==> src/rtl/debounce_pkg.sv <==
// Shared constants and helpers for the input debouncer slice.
package debounce_pkg;

    localparam int DEFAULT_CNT_MAX = 500000;

    function automatic int cnt_width(input int cnt_max);
        return $clog2(cnt_max + 1);
    endfunction

endpackage

==> src/rtl/input_debouncer_if.sv <==
// Channel bundle between raw board inputs and the debounced level/edge outputs.
interface input_debouncer_if #(
    parameter int N_IN = 2
);
    logic [N_IN-1:0] raw_in;
    logic [N_IN-1:0] level_out;
    logic [N_IN-1:0] rise_out;
    logic [N_IN-1:0] fall_out;

    modport master (output raw_in, input level_out, input rise_out, input fall_out);
    modport slave  (input raw_in, output level_out, output rise_out, output fall_out);
endinterface

==> src/rtl/debounce_cell.sv <==
// One debouncer channel: 2-flop synchronizer, stability counter, level register, edge pulses.
// Edge pulse registers exist only when DEBOUNCER_EDGE_EN is defined; otherwise pulses are tied low.
module debounce_cell
    import debounce_pkg::*;
#(
    parameter int CNT_MAX = DEFAULT_CNT_MAX
) (
    input  logic clock,
    input  logic reset,
    input  logic raw_in,
    output logic level_out,
    output logic rise_out,
    output logic fall_out
);

    localparam int CW = cnt_width(CNT_MAX);
    localparam logic [CW-1:0] CNT_LAST = CW'(CNT_MAX - 1);

    logic          s1_q, s1_d;
    logic          s2_q, s2_d;
    logic [CW-1:0] cnt_q, cnt_d;
    logic          level_q, level_d;
    logic          fire;

    always_comb begin
        s1_d    = raw_in;
        s2_d    = s1_q;
        cnt_d   = '0;
        level_d = level_q;
        fire    = 1'b0;
        // Any sample matching the current level discards the mismatch streak.
        if (s2_q != level_q) begin
            if (cnt_q == CNT_LAST) begin
                fire    = 1'b1;
                level_d = s2_q;
            end else begin
                cnt_d = cnt_q + 1'b1;
            end
        end
    end

    always_ff @(posedge clock or posedge reset) begin
        if (reset) begin
            s1_q    <= 1'b0;
            s2_q    <= 1'b0;
            cnt_q   <= '0;
            level_q <= 1'b0;
        end else begin
            s1_q    <= s1_d;
            s2_q    <= s2_d;
            cnt_q   <= cnt_d;
            level_q <= level_d;
        end
    end

    assign level_out = level_q;

`ifdef DEBOUNCER_EDGE_EN
    logic rise_q, rise_d;
    logic fall_q, fall_d;

    always_comb begin
        rise_d = fire & s2_q;
        fall_d = fire & ~s2_q;
    end

    always_ff @(posedge clock or posedge reset) begin
        if (reset) begin
            rise_q <= 1'b0;
            fall_q <= 1'b0;
        end else begin
            rise_q <= rise_d;
            fall_q <= fall_d;
        end
    end

    assign rise_out = rise_q;
    assign fall_out = fall_q;
`else
    assign rise_out = 1'b0;
    assign fall_out = 1'b0;
`endif

endmodule

==> src/rtl/input_debouncer.sv <==
// Top: N_IN independent debounce channels; optional edge pulses via DEBOUNCER_EDGE_EN.
module input_debouncer
    import debounce_pkg::*;
#(
    parameter int N_IN    = 2,
    parameter int CNT_MAX = DEFAULT_CNT_MAX
) (
    input logic         clock,
    input logic         reset,
    input_debouncer_if.slave dbi
);

    for (genvar i = 0; i < N_IN; i++) begin : g_cell
        debounce_cell #(
            .CNT_MAX (CNT_MAX)
        ) u_cell (
            .clock     (clock),
            .reset     (reset),
            .raw_in    (dbi.raw_in[i]),
            .level_out (dbi.level_out[i]),
            .rise_out  (dbi.rise_out[i]),
            .fall_out  (dbi.fall_out[i])
        );
    end

endmodule

==> src/flat_wrapper.sv <==
// flat-port wrapper written by rule: the top's interface ports become plain ports
module input_debouncer_flat import debounce_pkg::*;
#(
    parameter int N_IN    = 2,
    parameter int CNT_MAX = DEFAULT_CNT_MAX
)
  (clock, reset, dbi_raw_in, dbi_level_out, dbi_rise_out, dbi_fall_out);
  input_debouncer_if #(.N_IN(N_IN)) dbi_i ();
  input logic clock;
  input logic reset;
  input wire logic [$bits(dbi_i.raw_in)-1:0] dbi_raw_in;
  output wire logic [$bits(dbi_i.level_out)-1:0] dbi_level_out;
  output wire logic [$bits(dbi_i.rise_out)-1:0] dbi_rise_out;
  output wire logic [$bits(dbi_i.fall_out)-1:0] dbi_fall_out;
  assign dbi_i.raw_in = dbi_raw_in;
  assign dbi_level_out = dbi_i.level_out;
  assign dbi_rise_out = dbi_i.rise_out;
  assign dbi_fall_out = dbi_i.fall_out;
  input_debouncer #(.N_IN(N_IN), .CNT_MAX(CNT_MAX)) u_core (.clock(clock), .reset(reset), .dbi(dbi_i));
endmodule
==> config.mk <==
export PLATFORM = ihp-sg13g2
export DESIGN_NAME = input_debouncer_flat
export DESIGN_NICKNAME = d
export VERILOG_FILES = /design/src/rtl/debounce_pkg.sv /design/src/rtl/input_debouncer_if.sv /design/src/rtl/debounce_cell.sv /design/src/rtl/input_debouncer.sv /design/src/flat_wrapper.sv
export SDC_FILE = /design/constraint.sdc
export NUM_CORES = 1
export LEC_CHECK = 0
export ABC_AREA = 1
export BUFFER_PORTS_ARGS = -buffer_cell sg13g2_buf_2
export CORE_ASPECT_RATIO = 0.6
export CORE_MARGIN = 24
export CORE_UTILIZATION = 40
export CTS_CLUSTER_DIAMETER = 120
export CTS_CLUSTER_SIZE = 7
export DETAILED_ROUTE_END_ITERATION = 7
export SLEW_MARGIN = 20
export SYNTH_ARGS = -nofsm -noshare
export SYNTH_HDL_FRONTEND = slang
export SYNTH_SLANG_ARGS = --single-unit
==> constraint.sdc <==
create_clock -name clock -period 2.3 [get_ports clock]
set_clock_uncertainty 0.15 [all_clocks]
set_input_delay 0.23 -clock clock [delete_from_list [all_inputs] [get_ports clock]]
set_output_delay 0.23 -clock clock [all_outputs]
set_load 0.02 [all_outputs]
# Word-level counts from Yosys, hierarchy flattened
# Cells that the tools add are included.
# W data, S select, Z words.
# op_classes
n_reduce_logical	2
n_mux	4
n_addsub	2
n_eq_ne	4
# ops
cell	count
$mux W19	4
$add A19 B1 Y19 const B	2
$eq A19 B19 Y1 const B	2
$reduce_and A2 Y1	2
$ne A1 B1 Y1	2
# word_totals
output_inout_bits	6
ff_bits	44
inputBits	4

# Depth between registers and ports, before layout
# Gate-level depths: netlist of the first run.
# depth
word_depth	3
mapped_depth	10
depth_no_buf	10

# Hierarchy
# A second synthesis of the first run with hierarchy kept.
# hier_totals
hier_cells	224
hier_area_um2	3719.5
# modules_own_cells
module	n_inst	area_each_um2	cells_per_inst	seq_area_each_um2
debounce_cell	2	1859.8	112	1077.8

# Least setup slack after synthesis of the first run
# OpenSTA, ideal clock, no wires.
# synth_timing
path_kind	register -> register
start	register u_core.g_cell[1].u_cell.cnt_q[0]
end	register u_core.g_cell[1].u_cell.cnt_q[18]
slack_ns	0.655
stages_incl_launch_ff	11
period_less_slack_ns	1.645
arrival_time_ns	1.374
setup_time_ns	0.121
cell_sequence	dfrbpq_1 nand3_1 nor3_2 nand4_1 nor3_2 nand4_1 nor3_2 nand3_1 nand2_1 nand2_1 nor2_2
# synth_via
elab_chain_cells	3
# synth_rtl
element	line	text
from (decl)	debounce_cell.sv:21	logic [CW-1:0] cnt_q, cnt_d;
from (signal assigned)	debounce_cell.sv:51	cnt_q <= cnt_d;
$add A19 B1 Y19 or $eq A19 B19 Y1 (tied branches)	debounce_cell.sv:37, debounce_cell.sv:33	
$mux W19 (*)	debounce_cell.sv:33	if (cnt_q == CNT_LAST) begin
$mux W19 (*)	debounce_cell.sv:32	if (s2_q != level_q) begin
named net u_core.g_cell[1].u_cell.cnt_d[18]	debounce_cell.sv:21	
# Mark *: on every way through the listed nets, which the timed path passes. The rest lies on a longest branch.
# A chain may end at the register's enable or synchronous reset.

# Worst setup path after layout of the first run
# layout_timing
start	register u_core.g_cell[0].u_cell.cnt_q[0]
end	register u_core.g_cell[0].u_cell.cnt_q[17]
# layout_via
elab_chain_cells	3
# layout_rtl
element	line
from (decl)	debounce_cell.sv:21
from (signal assigned)	debounce_cell.sv:51
$add A19 B1 Y19 or $eq A19 B19 Y1 (tied branches)	debounce_cell.sv:37, debounce_cell.sv:33
$mux W19 (*)	debounce_cell.sv:33
$mux W19 (*)	debounce_cell.sv:32
named net u_core.g_cell[0].u_cell.cnt_d[17]	debounce_cell.sv:21
# Marked as above.

==> flow_metrics.py, run 1 <==
metrics = {
    "synthesis": {
        "synth_common_cells": "dfrbpq_1, nor2_1, inv_1",
        "ys_warn_count": 1,
        "synth_most_common_cell": "dfrbpq_1",
        "ys_types": 18,
        "yosysTopAreaCell": "dfrbpq_1",
        "synth_top_area_frac": 0.5964,
        "synthFlopType": "dfrbpq_1",
        "synth-seq-cells": 44,
        "synth_area_per_cell_um2": 16.28,
        "yosysSeqAreaShare": 0.5964,
        "synth_area_leaders": "dfrbpq_1, nor2_1, nor3_1, inv_1, nand2_1",
        "syn_inst": 222,
        "mappedNetlistArea_mm2": 0.003614,
    },
    "routing": {
        "firstDrtPassIters": 4,
        "finalWirelength_mm": 4.794,
        "drc": 0,
        "dr_total_vias": 1429,
        "viasPerCell": 5.833,
        "wl_per_cell_um": 19.57,
        "drt-initial-drc-count": 70,
        "ant_nets": 0,
    },
    "place": {
        "dp.cells": 230,
        "dp_worst_setup_slack_ps": 409.1,
        "dp_hpwl_mm": 3.652,
        "place_congestion": 0.4832,
        "port_buffers": 5,
    },
    "grt": {
        "grt_max_degree": 9,
        "grt_usage": 0.03629,
        "grt_overflow": 0,
        "grt_pass1_vias": 1535,
        "antenna_found_initial": 0,
        "grt_pass1_wl_mm": 8.359,
    },
    "pwr": {
        "power.switching_w": 0.0001959,
        "clockPowerShare": 0.229,
        "ir_drop_v": 0.003465,
        "internal_power_w": 0.001198,
        "switching_share": 0.1406,
        "seqPwrFrac": 0.749,
        "p_leak_nw": 291.9,
        "combPwrFrac": 0.023,
        "p_per_area_mw_per_mm2": 360.5,
    },
    "worst_setup_path": {
        "arrival_ps": 1870,
        "critPathTopFamily": "simple AND/OR/NAND/NOR gates",
        "cp.depth": 9,
        "cpMostUsedCell": "nor3_2",
        "end_kind": "flop",
        "crit_slowest_cell": "nand4_1",
        "cp_max_fo": 6,
        "critical_path.cell_chain": "nand3_1 -> nor3_2 -> nand4_1 -> nor3_2 -> nand4_1 -> nor3_2 -> a21oi_1 -> nor2_1 -> and2_1",
        "timing.critical_path.buf_inv": 0,
        "worstSetupPathType": "flop to flop",
        "start_kind": "flop",
        "critPathMaxStageDelay_ps": 240,
        "required_ps": 2270,
        "rr_worst_depth": 9,
    },
    "hold_path": {
        "min_path_cells": 0,
        "hp-class": "flop to flop",
    },
    "timing": {
        "slew_viol_final": 0,
        "worst_pin_slew_ps": 228.2,
        "period_share": 0.8251,
        "layout_setup_ws_ps": 402.3,
        "setup_viol": 0,
        "rsz0062_at_grt": "false",
        "final_hold_viol_count": 0,
        "min_period_ps": 1898,
        "maxSlewHeadroom": 0.9090,
        "fmax_mhz": 527.0,
        "drv_fanout": 0,
        "setup-tns-final_ps": 0,
    },
    "floorplan": {
        "num_rows": 18,
        "core_area_mm2": 0.008328,
        "io_pins": 10,
        "die_area_mm2": 0.02076,
        "tap_cells": 0,
        "die_width_um": 170.7,
        "initial_core_util": 0.4340,
        "die_y_um": 121.6,
    },
    "clocking": {
        "cts_root_buffer": "buf_4",
        "cts_max_level": 3,
        "cts_num_sinks": 44,
        "clkTransAtPathRegs_ps": 40,
        "cts_resized": 0,
        "clk_latency_ps": 230,
        "numCtsBuffers": 9,
        "clk_path_buf_depth": 2,
        "cts_tree": "built",
    },
    "final_layout": {
        "final_cells": 245,
        "seq_area_mm2": 0.002156,
        "multiInputGateArea_mm2": 0.001192,
        "n_fill_cell": 488,
        "drive_gt1_frac": 0.08571,
        "antenna_cells": 0,
        "nets": 247,
        "area_growth_syn_to_layout_pct": 6.978,
    },
    "job": {
        "maxCapViolCount": 0,
    },
    "outcome": {
        "outcome": "complete, no violations",
    },
}
-- metrics by stage --
stage	utilization	total power [W]	hold slack [ps]	area [µm²]
finish	0.4643	0.001394	46.59	3866
global route	0.4643	0.001437	55.57	3866
CTS	0.4643	0.001402	48.65	3866
detailed placement	0.4420	0.001086	36.33	3681
global placement	0.4420	0.001086	35.07	3681
floorplan	-	0.001078	33.58	3636
-- power by group through the flow --
stage	registers [W]	logic, W	clock network (W)
detailed placement	0.00106	0.0000291	0
CTS	0.00104	0.0000315	0.000327
floorplan	0.00106	0.0000213	0
global placement	0.00106	0.0000294	0
global route	0.00104	0.0000359	0.000357
finish	0.00104	0.0000314	0.000319
-- cell families (layout without fill, tap and decap cells) --
logic type	Yosys count	after routing	synth area share
AOI/OAI and AO/OA	4	4	0.01004
xor gates and xnor gates	2	2	0.008032
buffers and inverters	45	65	0.07179
DFF	44	44	0.5964
muxes	2	2	0.01004
other	1	4	0.002008
and+or+nand+nor	124	124	0.3017
-- layout by cell type (no fill, tap or decap), types with 3 or more instances in the layout --
cell      Yosys  layout
a21oi_1       3       3
and2_1        3       3
buf_1         8       8
buf_2         0       5
buf_4         0       9
dfrbpq_1     44      44
inv_1        37      41
nand2_1      18      18
nand3_1       5       5
nand4_1       8       8
nor2_1       41      41
nor2b_1       3       3
nor3_1       32      32
nor3_2        6       6
nor4_1        7       7
tielo         1       4
-- flip-flops by register name, summed over array words and instances (netlist names) --
register                        count
u_core.g_cell.u_cell.s1_q           2
u_core.g_cell.u_cell.level_out      2
u_core.g_cell.u_cell.s2_q           2
u_core.g_cell.u_cell.cnt_q         38
-- layer usage --
metal	wire length, µm	GRT usage
Metal2	2224	0.07894
Metal3	2563	0.06726
Metal4	6	0
Metal5	0	0
-- area by class of cell --
type / instances / area share
sequential: 44 / 0.5575
multi-input combinational: 132 / 0.3083
inverter: 37 / 0.05209
timing repair buffer: 15 / 0.03519
clock buffer: 9 / 0.03379
tie: 4 / 0.007508
clock inverter: 4 / 0.005631
-- path summary, 6_finish.rpt --
path | from | to | slack [ps]
max | u_core.g_cell[0].u_cell.cnt_q[0]$_DFF_PP0_ | u_core.g_cell[0].u_cell.cnt_q[17]$_DFF_PP0_ | 400
min reg2reg | u_core.g_cell[1].u_cell.s1_q$_DFF_PP0_ | u_core.g_cell[1].u_cell.s2_q$_DFF_PP0_ | 50
min in group asynchronous | reset | u_core.g_cell[0].u_cell.level_out$_DFFE_PP0P_ | 180
max in group asynchronous | reset | u_core.g_cell[1].u_cell.cnt_q[16]$_DFF_PP0_ | 1330
min | u_core.g_cell[1].u_cell.s1_q$_DFF_PP0_ | u_core.g_cell[1].u_cell.s2_q$_DFF_PP0_ | 50
max reg2reg | u_core.g_cell[0].u_cell.cnt_q[0]$_DFF_PP0_ | u_core.g_cell[0].u_cell.cnt_q[17]$_DFF_PP0_ | 400
-- timing repair --
item / CTS / global route
hold buffers: 2 / 0
setup buffers: 0 / 0
hold endpoints to repair: 2 / 0
(Power assumes the default switching activity.)
==> inputs of run 2 (changes only) <==
==> constraint.sdc (replaced) <==
create_clock -name clock -period 1.8 [get_ports clock]
set_clock_uncertainty 0.15 [all_clocks]
set_input_delay 0.18 -clock clock [delete_from_list [all_inputs] [get_ports clock]]
set_output_delay 0.18 -clock clock [all_outputs]
set_load 0.02 [all_outputs]
==> flow_metrics.py, run 2 (synthesized netlist as in run 1, its figures left out) <==
metrics = {
    "routing": {
        "dr_total_vias": 1543,
        "wl_metal2_mm": 2.556,
        "firstDrtPassIters": 4,
        "ant_nets": 0,
        "drt-initial-drc-count": 106,
        "wl_per_cell_um": 19.57,
        "metal4_length_um": 50,
        "viasPerCell": 5.867,
        "wl_metal3_mm": 2.541,
        "finalWirelength_mm": 5.148,
        "drc": 0,
    },
    "clocking": {
        "clkTransAtPathRegs_ps": 40,
        "cts_max_level": 3,
        "cts_tree": "built",
        "clk_latency_ps": 230,
        "numCtsBuffers": 9,
        "cts_root_buffer": "buf_4",
        "cts_num_sinks": 44,
        "clk_path_buf_depth": 2,
    },
    "floorplan": {
        "die_y_um": 121.6,
        "io_pins": 10,
        "initial_core_util": 0.4340,
        "num_rows": 18,
        "die_area_mm2": 0.02076,
        "tap_cells": 0,
        "core_area_mm2": 0.008328,
        "die_width_um": 170.7,
    },
    "timing": {
        "layout_setup_ws_ps": 23.24,
        "slew_viol_final": 0,
        "final_hold_viol_count": 0,
        "worst_pin_slew_ps": 215.7,
        "drv_fanout": 0,
        "min_period_ps": 1777,
        "setup_viol": 0,
        "period_share": 0.9871,
        "rsz0062_at_grt": "true",
        "maxSlewHeadroom": 0.9140,
        "fmax_mhz": 562.8,
    },
    "final_layout": {
        "antenna_cells": 0,
        "post-route-util": 0.4834,
        "nets": 265,
        "final_cells": 263,
        "drive_gt1_frac": 0.1027,
        "mostFrequentLayoutCells": "inv_1, nor2_1, dfrbpq_1, nor3_1, buf_1",
        "stdcell_area_mm2": 0.004026,
        "largest-register": "u_core.g_cell.u_cell.cnt_q",
        "largest_reg_flops": 38,
        "area_growth_syn_to_layout_pct": 11.40,
        "n_fill_cell": 498,
    },
    "job": {
        "maxCapViolCount": 0,
    },
    "pwr": {
        "internal_power_w": 0.001534,
        "power.switching_w": 0.0002444,
        "seqPwrFrac": 0.751,
        "switching_share": 0.1374,
        "ir_drop_v": 0.004984,
        "p_per_area_mw_per_mm2": 441.7,
        "combPwrFrac": 0.025,
        "clockPowerShare": 0.225,
        "p_leak_nw": 281.7,
    },
    "place": {
        "port_buffers": 5,
        "dp_hpwl_mm": 3.655,
        "placed_cell_area_mm2": 0.003732,
        "dp_worst_setup_slack_ps": 64.98,
        "place_congestion": 0.4825,
        "dp.cells": 237,
    },
    "grt": {
        "grt_max_degree": 9,
        "grt_pass1_vias": 1570,
        "grt_overflow": 0,
        "antenna_found_initial": 0,
        "grt_pass1_wl_mm": 8.524,
        "grt_usage": 0.03648,
    },
    "worst_setup_path": {
        "arrival_ps": 1740,
        "start_kind": "flop",
        "end_kind": "flop",
        "worstSetupPathType": "flop to flop",
        "cp_max_fo": 6,
        "required_ps": 1760,
    },
    "outcome": {
        "outcome": "complete, no violations",
    },
    "hold_path": {
        "hp-class": "input pin to asynchronous set/reset pin",
    },
}
==> run 2: cell count changes in the layout (fill, tap and decap cells not counted), sizes merged <==
cell and delta:
buf +18
==> run 2: through the flow <==
| stage | hold WS, ps | TNS, ps | total power (W) |
|---|---|---|---|
| detailed placement | 36.49 | 0 | 0.001389 |
| global route | 30.65 | -406.0 | 0.001842 |
| CTS | 31.71 | 0 | 0.001790 |
| finish | 35.22 | 0 | 0.001779 |
| global placement | 35.03 | 0 | 0.001389 |
| floorplan | 33.58 | 0 | 0.001378 |
==> run 2: power by group through the flow <==
stage                     registers [W]  clock network, W   logic, W
final                           0.00134          0.000400  0.0000437
after global routing            0.00133          0.000459  0.0000493
after global placement          0.00135                 0  0.0000385
after CTS                       0.00133          0.000415  0.0000412
after floorplan                 0.00135                 0  0.0000272
after detailed placement        0.00135                 0  0.0000384
==> run 2: critical path, cell delays in order, from the launching register on <==
cell and delay (ps):
dfrbpq_2 190, nand3_1 140, nor3_2 160, nand4_1 220
nor3_2 140, nand4_1 180, nor3_2 220, nand3_1 150
nand2_1 50, a21oi_1 60
==> run 2: final timing paths <==
check                                                           start                                     endpoint  slack [ps]  cells past startpoint
max                        u_core.g_cell[0].u_cell.cnt_q[2]$_DFF_PP0_  u_core.g_cell[0].u_cell.cnt_q[18]$_DFF_PP0_          20                      9
min                                                             reset       u_core.g_cell[0].u_cell.s1_q$_DFF_PP0_          40                      2
max reg2reg                u_core.g_cell[0].u_cell.cnt_q[2]$_DFF_PP0_  u_core.g_cell[0].u_cell.cnt_q[18]$_DFF_PP0_          20                      9
min reg2reg                    u_core.g_cell[1].u_cell.s1_q$_DFF_PP0_       u_core.g_cell[1].u_cell.s2_q$_DFF_PP0_          50                      0
max in group asynchronous                                       reset       u_core.g_cell[1].u_cell.s2_q$_DFF_PP0_         960                      4
min in group clock             u_core.g_cell[1].u_cell.s1_q$_DFF_PP0_       u_core.g_cell[1].u_cell.s2_q$_DFF_PP0_          50                      0
==> run 2: cell type report <==
type | instances | area [µm²] | share of cell area
multi-input cells | 132 | 1214 | 0.3015
clock inverters | 4 | 21.77 | 0.005408
tie cells | 4 | 29.03 | 0.007210
flip-flops and latches | 44 | 2161 | 0.5367
repair buffers | 33 | 268.5 | 0.06670
inverters | 37 | 201.4 | 0.05002
clock buffers | 9 | 130.6 | 0.03245
==> run 2: timing repair <==
action,in CTS,in global routing
resized for setup,0,5
setup buffers,0,11
hold buffers,2,0
hold endpoints to repair,2,0
setup endpoints to repair,0,8
==> run 2: metal layers <==
layer	part of all wire	vias up	GRT usage
Metal1	-	829	-
Metal2	0.50	696	0.08343
Metal3	0.49	18	0.06456
Metal4	0.0097	0	0
Metal5	0	-	0
==> inputs of run 3 (changes only) <==
--- a/config.mk
+++ b/config.mk
@@ -5,7 +5,6 @@
 export SDC_FILE = /design/constraint.sdc
 export NUM_CORES = 1
 export LEC_CHECK = 0
-export ABC_AREA = 1
 export BUFFER_PORTS_ARGS = -buffer_cell sg13g2_buf_2
 export CORE_ASPECT_RATIO = 0.6
 export CORE_MARGIN = 24
==> flow_metrics.py, run 3 <==
metrics = {
    "outcome": {
        "outcome": "complete, no violations",
    },
    "job": {
        "maxCapViolCount": 0,
    },
    "synthesis": {
        "syn_inst": 216,
        "mappedNetlistArea_mm2": 0.003901,
        "synth_common_cells": "dfrbpq_1, nor2_1, xnor2_1",
        "synthFlopType": "dfrbpq_1",
        "yosysSeqAreaShare": 0.5526,
        "synth_area_leaders": "dfrbpq_1, xnor2_1, nor2_1, nor4_1, xor2_1",
        "synth_most_common_cell": "dfrbpq_1",
        "synth-seq-cells": 44,
        "synth_area_per_cell_um2": 18.06,
        "yosysTopAreaCell": "dfrbpq_1",
        "synth_top_area_frac": 0.5526,
        "ys_warn_count": 1,
        "ys_types": 27,
    },
    "worst_setup_path": {
        "end_kind": "flop",
        "cp_max_fo": 7,
        "ff2ff_setup_slack_ps": 370,
        "rr_worst_depth": 5,
        "r2r_start": "u_core.g_cell[0].u_cell.cnt_q[0]$_DFF_PP0_",
        "arrival_ps": 1380,
        "required_ps": 1750,
        "start_kind": "flop",
        "worstSetupPathType": "flop to flop",
        "rr_endpoint": "u_core.g_cell[0].u_cell.cnt_q[10]$_DFF_PP0_",
    },
    "place": {
        "dp_worst_setup_slack_ps": 400.3,
        "place_congestion": 0.4636,
        "dp_hpwl_mm": 4.146,
        "port_buffers": 5,
    },
    "clocking": {
        "clk_latency_ps": 230,
        "clk_path_buf_depth": 2,
        "cts_setup_buffers": 0,
        "cts_max_level": 3,
        "numCtsBuffers": 9,
        "clkTransAtPathRegs_ps": 50,
        "cts_tree": "built",
        "cts_root_buffer": "buf_4",
        "cts_num_sinks": 44,
    },
    "routing": {
        "drc": 0,
        "finalWirelength_mm": 5.641,
        "firstDrtPassIters": 4,
        "metal4_length_um": 105,
        "viasPerCell": 6.169,
        "wl_per_cell_um": 23.21,
        "drt-initial-drc-count": 47,
        "wl_metal3_mm": 3.098,
        "wl_metal2_mm": 2.437,
        "ant_nets": 0,
        "dr_total_vias": 1499,
    },
    "final_layout": {
        "largest-register": "u_core.g_cell.u_cell.cnt_q",
        "n_fill_cell": 543,
        "area_growth_syn_to_layout_pct": 7.163,
        "nets": 245,
        "post-route-util": 0.4576,
        "largest_reg_flops": 38,
        "final_common_cell": "dfrbpq_1",
        "mostFrequentLayoutCells": "dfrbpq_1, nor2_1, xnor2_1, buf_1",
        "antenna_cells": 0,
        "drive_gt1_frac": 0.07407,
    },
    "timing": {
        "hold_ws_ps": 32.52,
        "layout_setup_ws_ps": 372.3,
        "setup-tns-final_ps": 0,
        "maxSlewHeadroom": 0.8452,
        "setup_viol": 0,
        "worst_pin_slew_ps": 388.0,
        "drv_fanout": 0,
        "rsz0062_at_grt": "false",
        "period_share": 0.7932,
        "slew_viol_final": 0,
        "fmax_mhz": 700.4,
        "min_period_ps": 1428,
        "final_hold_viol_count": 0,
    },
    "grt": {
        "grt_usage": 0.03833,
        "grt_pass1_vias": 1577,
        "grt_overflow": 0,
        "antenna_found_initial": 0,
        "grt_max_degree": 9,
        "grt_pass1_wl_mm": 9.417,
    },
    "pwr": {
        "p_leak_nw": 322.5,
        "ir_drop_v": 0.002888,
        "p_per_area_mw_per_mm2": 429.6,
    },
    "floorplan": {
        "die_y_um": 124.5,
        "die_area_mm2": 0.02185,
        "core_area_mm2": 0.009136,
        "initial_core_util": 0.4270,
        "tap_cells": 0,
        "num_rows": 19,
        "io_pins": 10,
        "die_width_um": 175.5,
    },
    "hold_path": {
        "hp-class": "input pin to asynchronous set/reset pin",
    },
}
-- run 3: changes by cell type after synthesis, moves of 3 or more --
cell,previous run,this run
nor4_1,7,11
nor2_1,41,37
inv_1,37,8
nor3_2,6,0
xor2_1,2,8
xnor2_1,0,25
nand2_1,18,12
and2_1,3,0
buf_1,8,12
nand3_1,5,9
or3_1,0,3
nor3_1,32,6
o21ai_1,1,5
-- run 3: what timing repair did --
item                       in CTS  in global routing
hold endpoints to repair        2                  0
resized for setup               0                  0
hold buffers                    2                  0
setup endpoints to repair       0                  0
-- run 3: worst max path at each step --
stage	endpoint	from	slack, ps
2_1_floorplan	u_core.g_cell[0].u_cell.cnt_q[0]$_DFF_PP0_	reset	490
3_3_place_gp	u_core.g_cell[0].u_cell.cnt_q[10]$_DFF_PP0_	u_core.g_cell[0].u_cell.cnt_q[0]$_DFF_PP0_	420
3_5_place_dp	u_core.g_cell[0].u_cell.cnt_q[10]$_DFF_PP0_	u_core.g_cell[0].u_cell.cnt_q[0]$_DFF_PP0_	400
4_1_cts	u_core.g_cell[0].u_cell.cnt_q[10]$_DFF_PP0_	u_core.g_cell[0].u_cell.cnt_q[0]$_DFF_PP0_	390
5_1_grt	u_core.g_cell[0].u_cell.cnt_q[10]$_DFF_PP0_	u_core.g_cell[0].u_cell.cnt_q[0]$_DFF_PP0_	270
6_report	u_core.g_cell[0].u_cell.cnt_q[10]$_DFF_PP0_	u_core.g_cell[0].u_cell.cnt_q[0]$_DFF_PP0_	370
-- run 3: kinds of logic (layout without fill, tap and decap cells) --
logic type | Yosys count | after routing | synth area share
other cells | 1 | 4 | 0.001860
xor+xnor | 33 | 33 | 0.1228
simple gates | 104 | 104 | 0.2474
flops | 44 | 44 | 0.5526
buf+inv | 21 | 45 | 0.03581
mux | 3 | 3 | 0.01395
compound gates | 10 | 10 | 0.02558
-- run 3: area by class of cell --
type                       instances  area [µm²]  area share
clock buffer                       9       130.6     0.03125
clock inverter                     4       21.77    0.005208
inverter                           8       43.55     0.01042
multi-input combinational        150        1598      0.3824
sequential                        44        2156      0.5156
tie                                4       29.03    0.006944
timing repair buffer              24       201.4     0.04818
-- run 3: power breakdown --
group | internal [W] | total (W) | switching (W)
Combinational | 0.0000153 | 0.0000465 | 0.0000312
Clock | 0.000190 | 0.000409 | 0.000218
Sequential | 0.00133 | 0.00134 | 0.00000934
-- run 3: layer usage --
| layer | vias up | GRT usage | share of wire |
|---|---|---|---|
| Metal1 | 809 | - | - |
| Metal2 | 671 | 0.07948 | 0.43 |
| Metal3 | 19 | 0.07396 | 0.55 |
| Metal4 | 0 | 0 | 0.019 |
| Metal5 | - | 0 | 0 |
-- run 3: critical path, stage by stage (launching register included) --
cell	delay [ps]
dfrbpq_1	230
nand4_1	370
buf_1	190
nor4_1	190
xnor2_1	130
nor2_1	50
-- run 3: through the flow --
stage	power, W	std cells	cell area, µm²
after floorplan	0.001386	219	3923
after global placement	0.001401	228	3995
after detailed placement	0.001402	228	3995
after CTS	0.001810	243	4180
after global routing	0.001858	243	4180
final	0.001796	243	4180
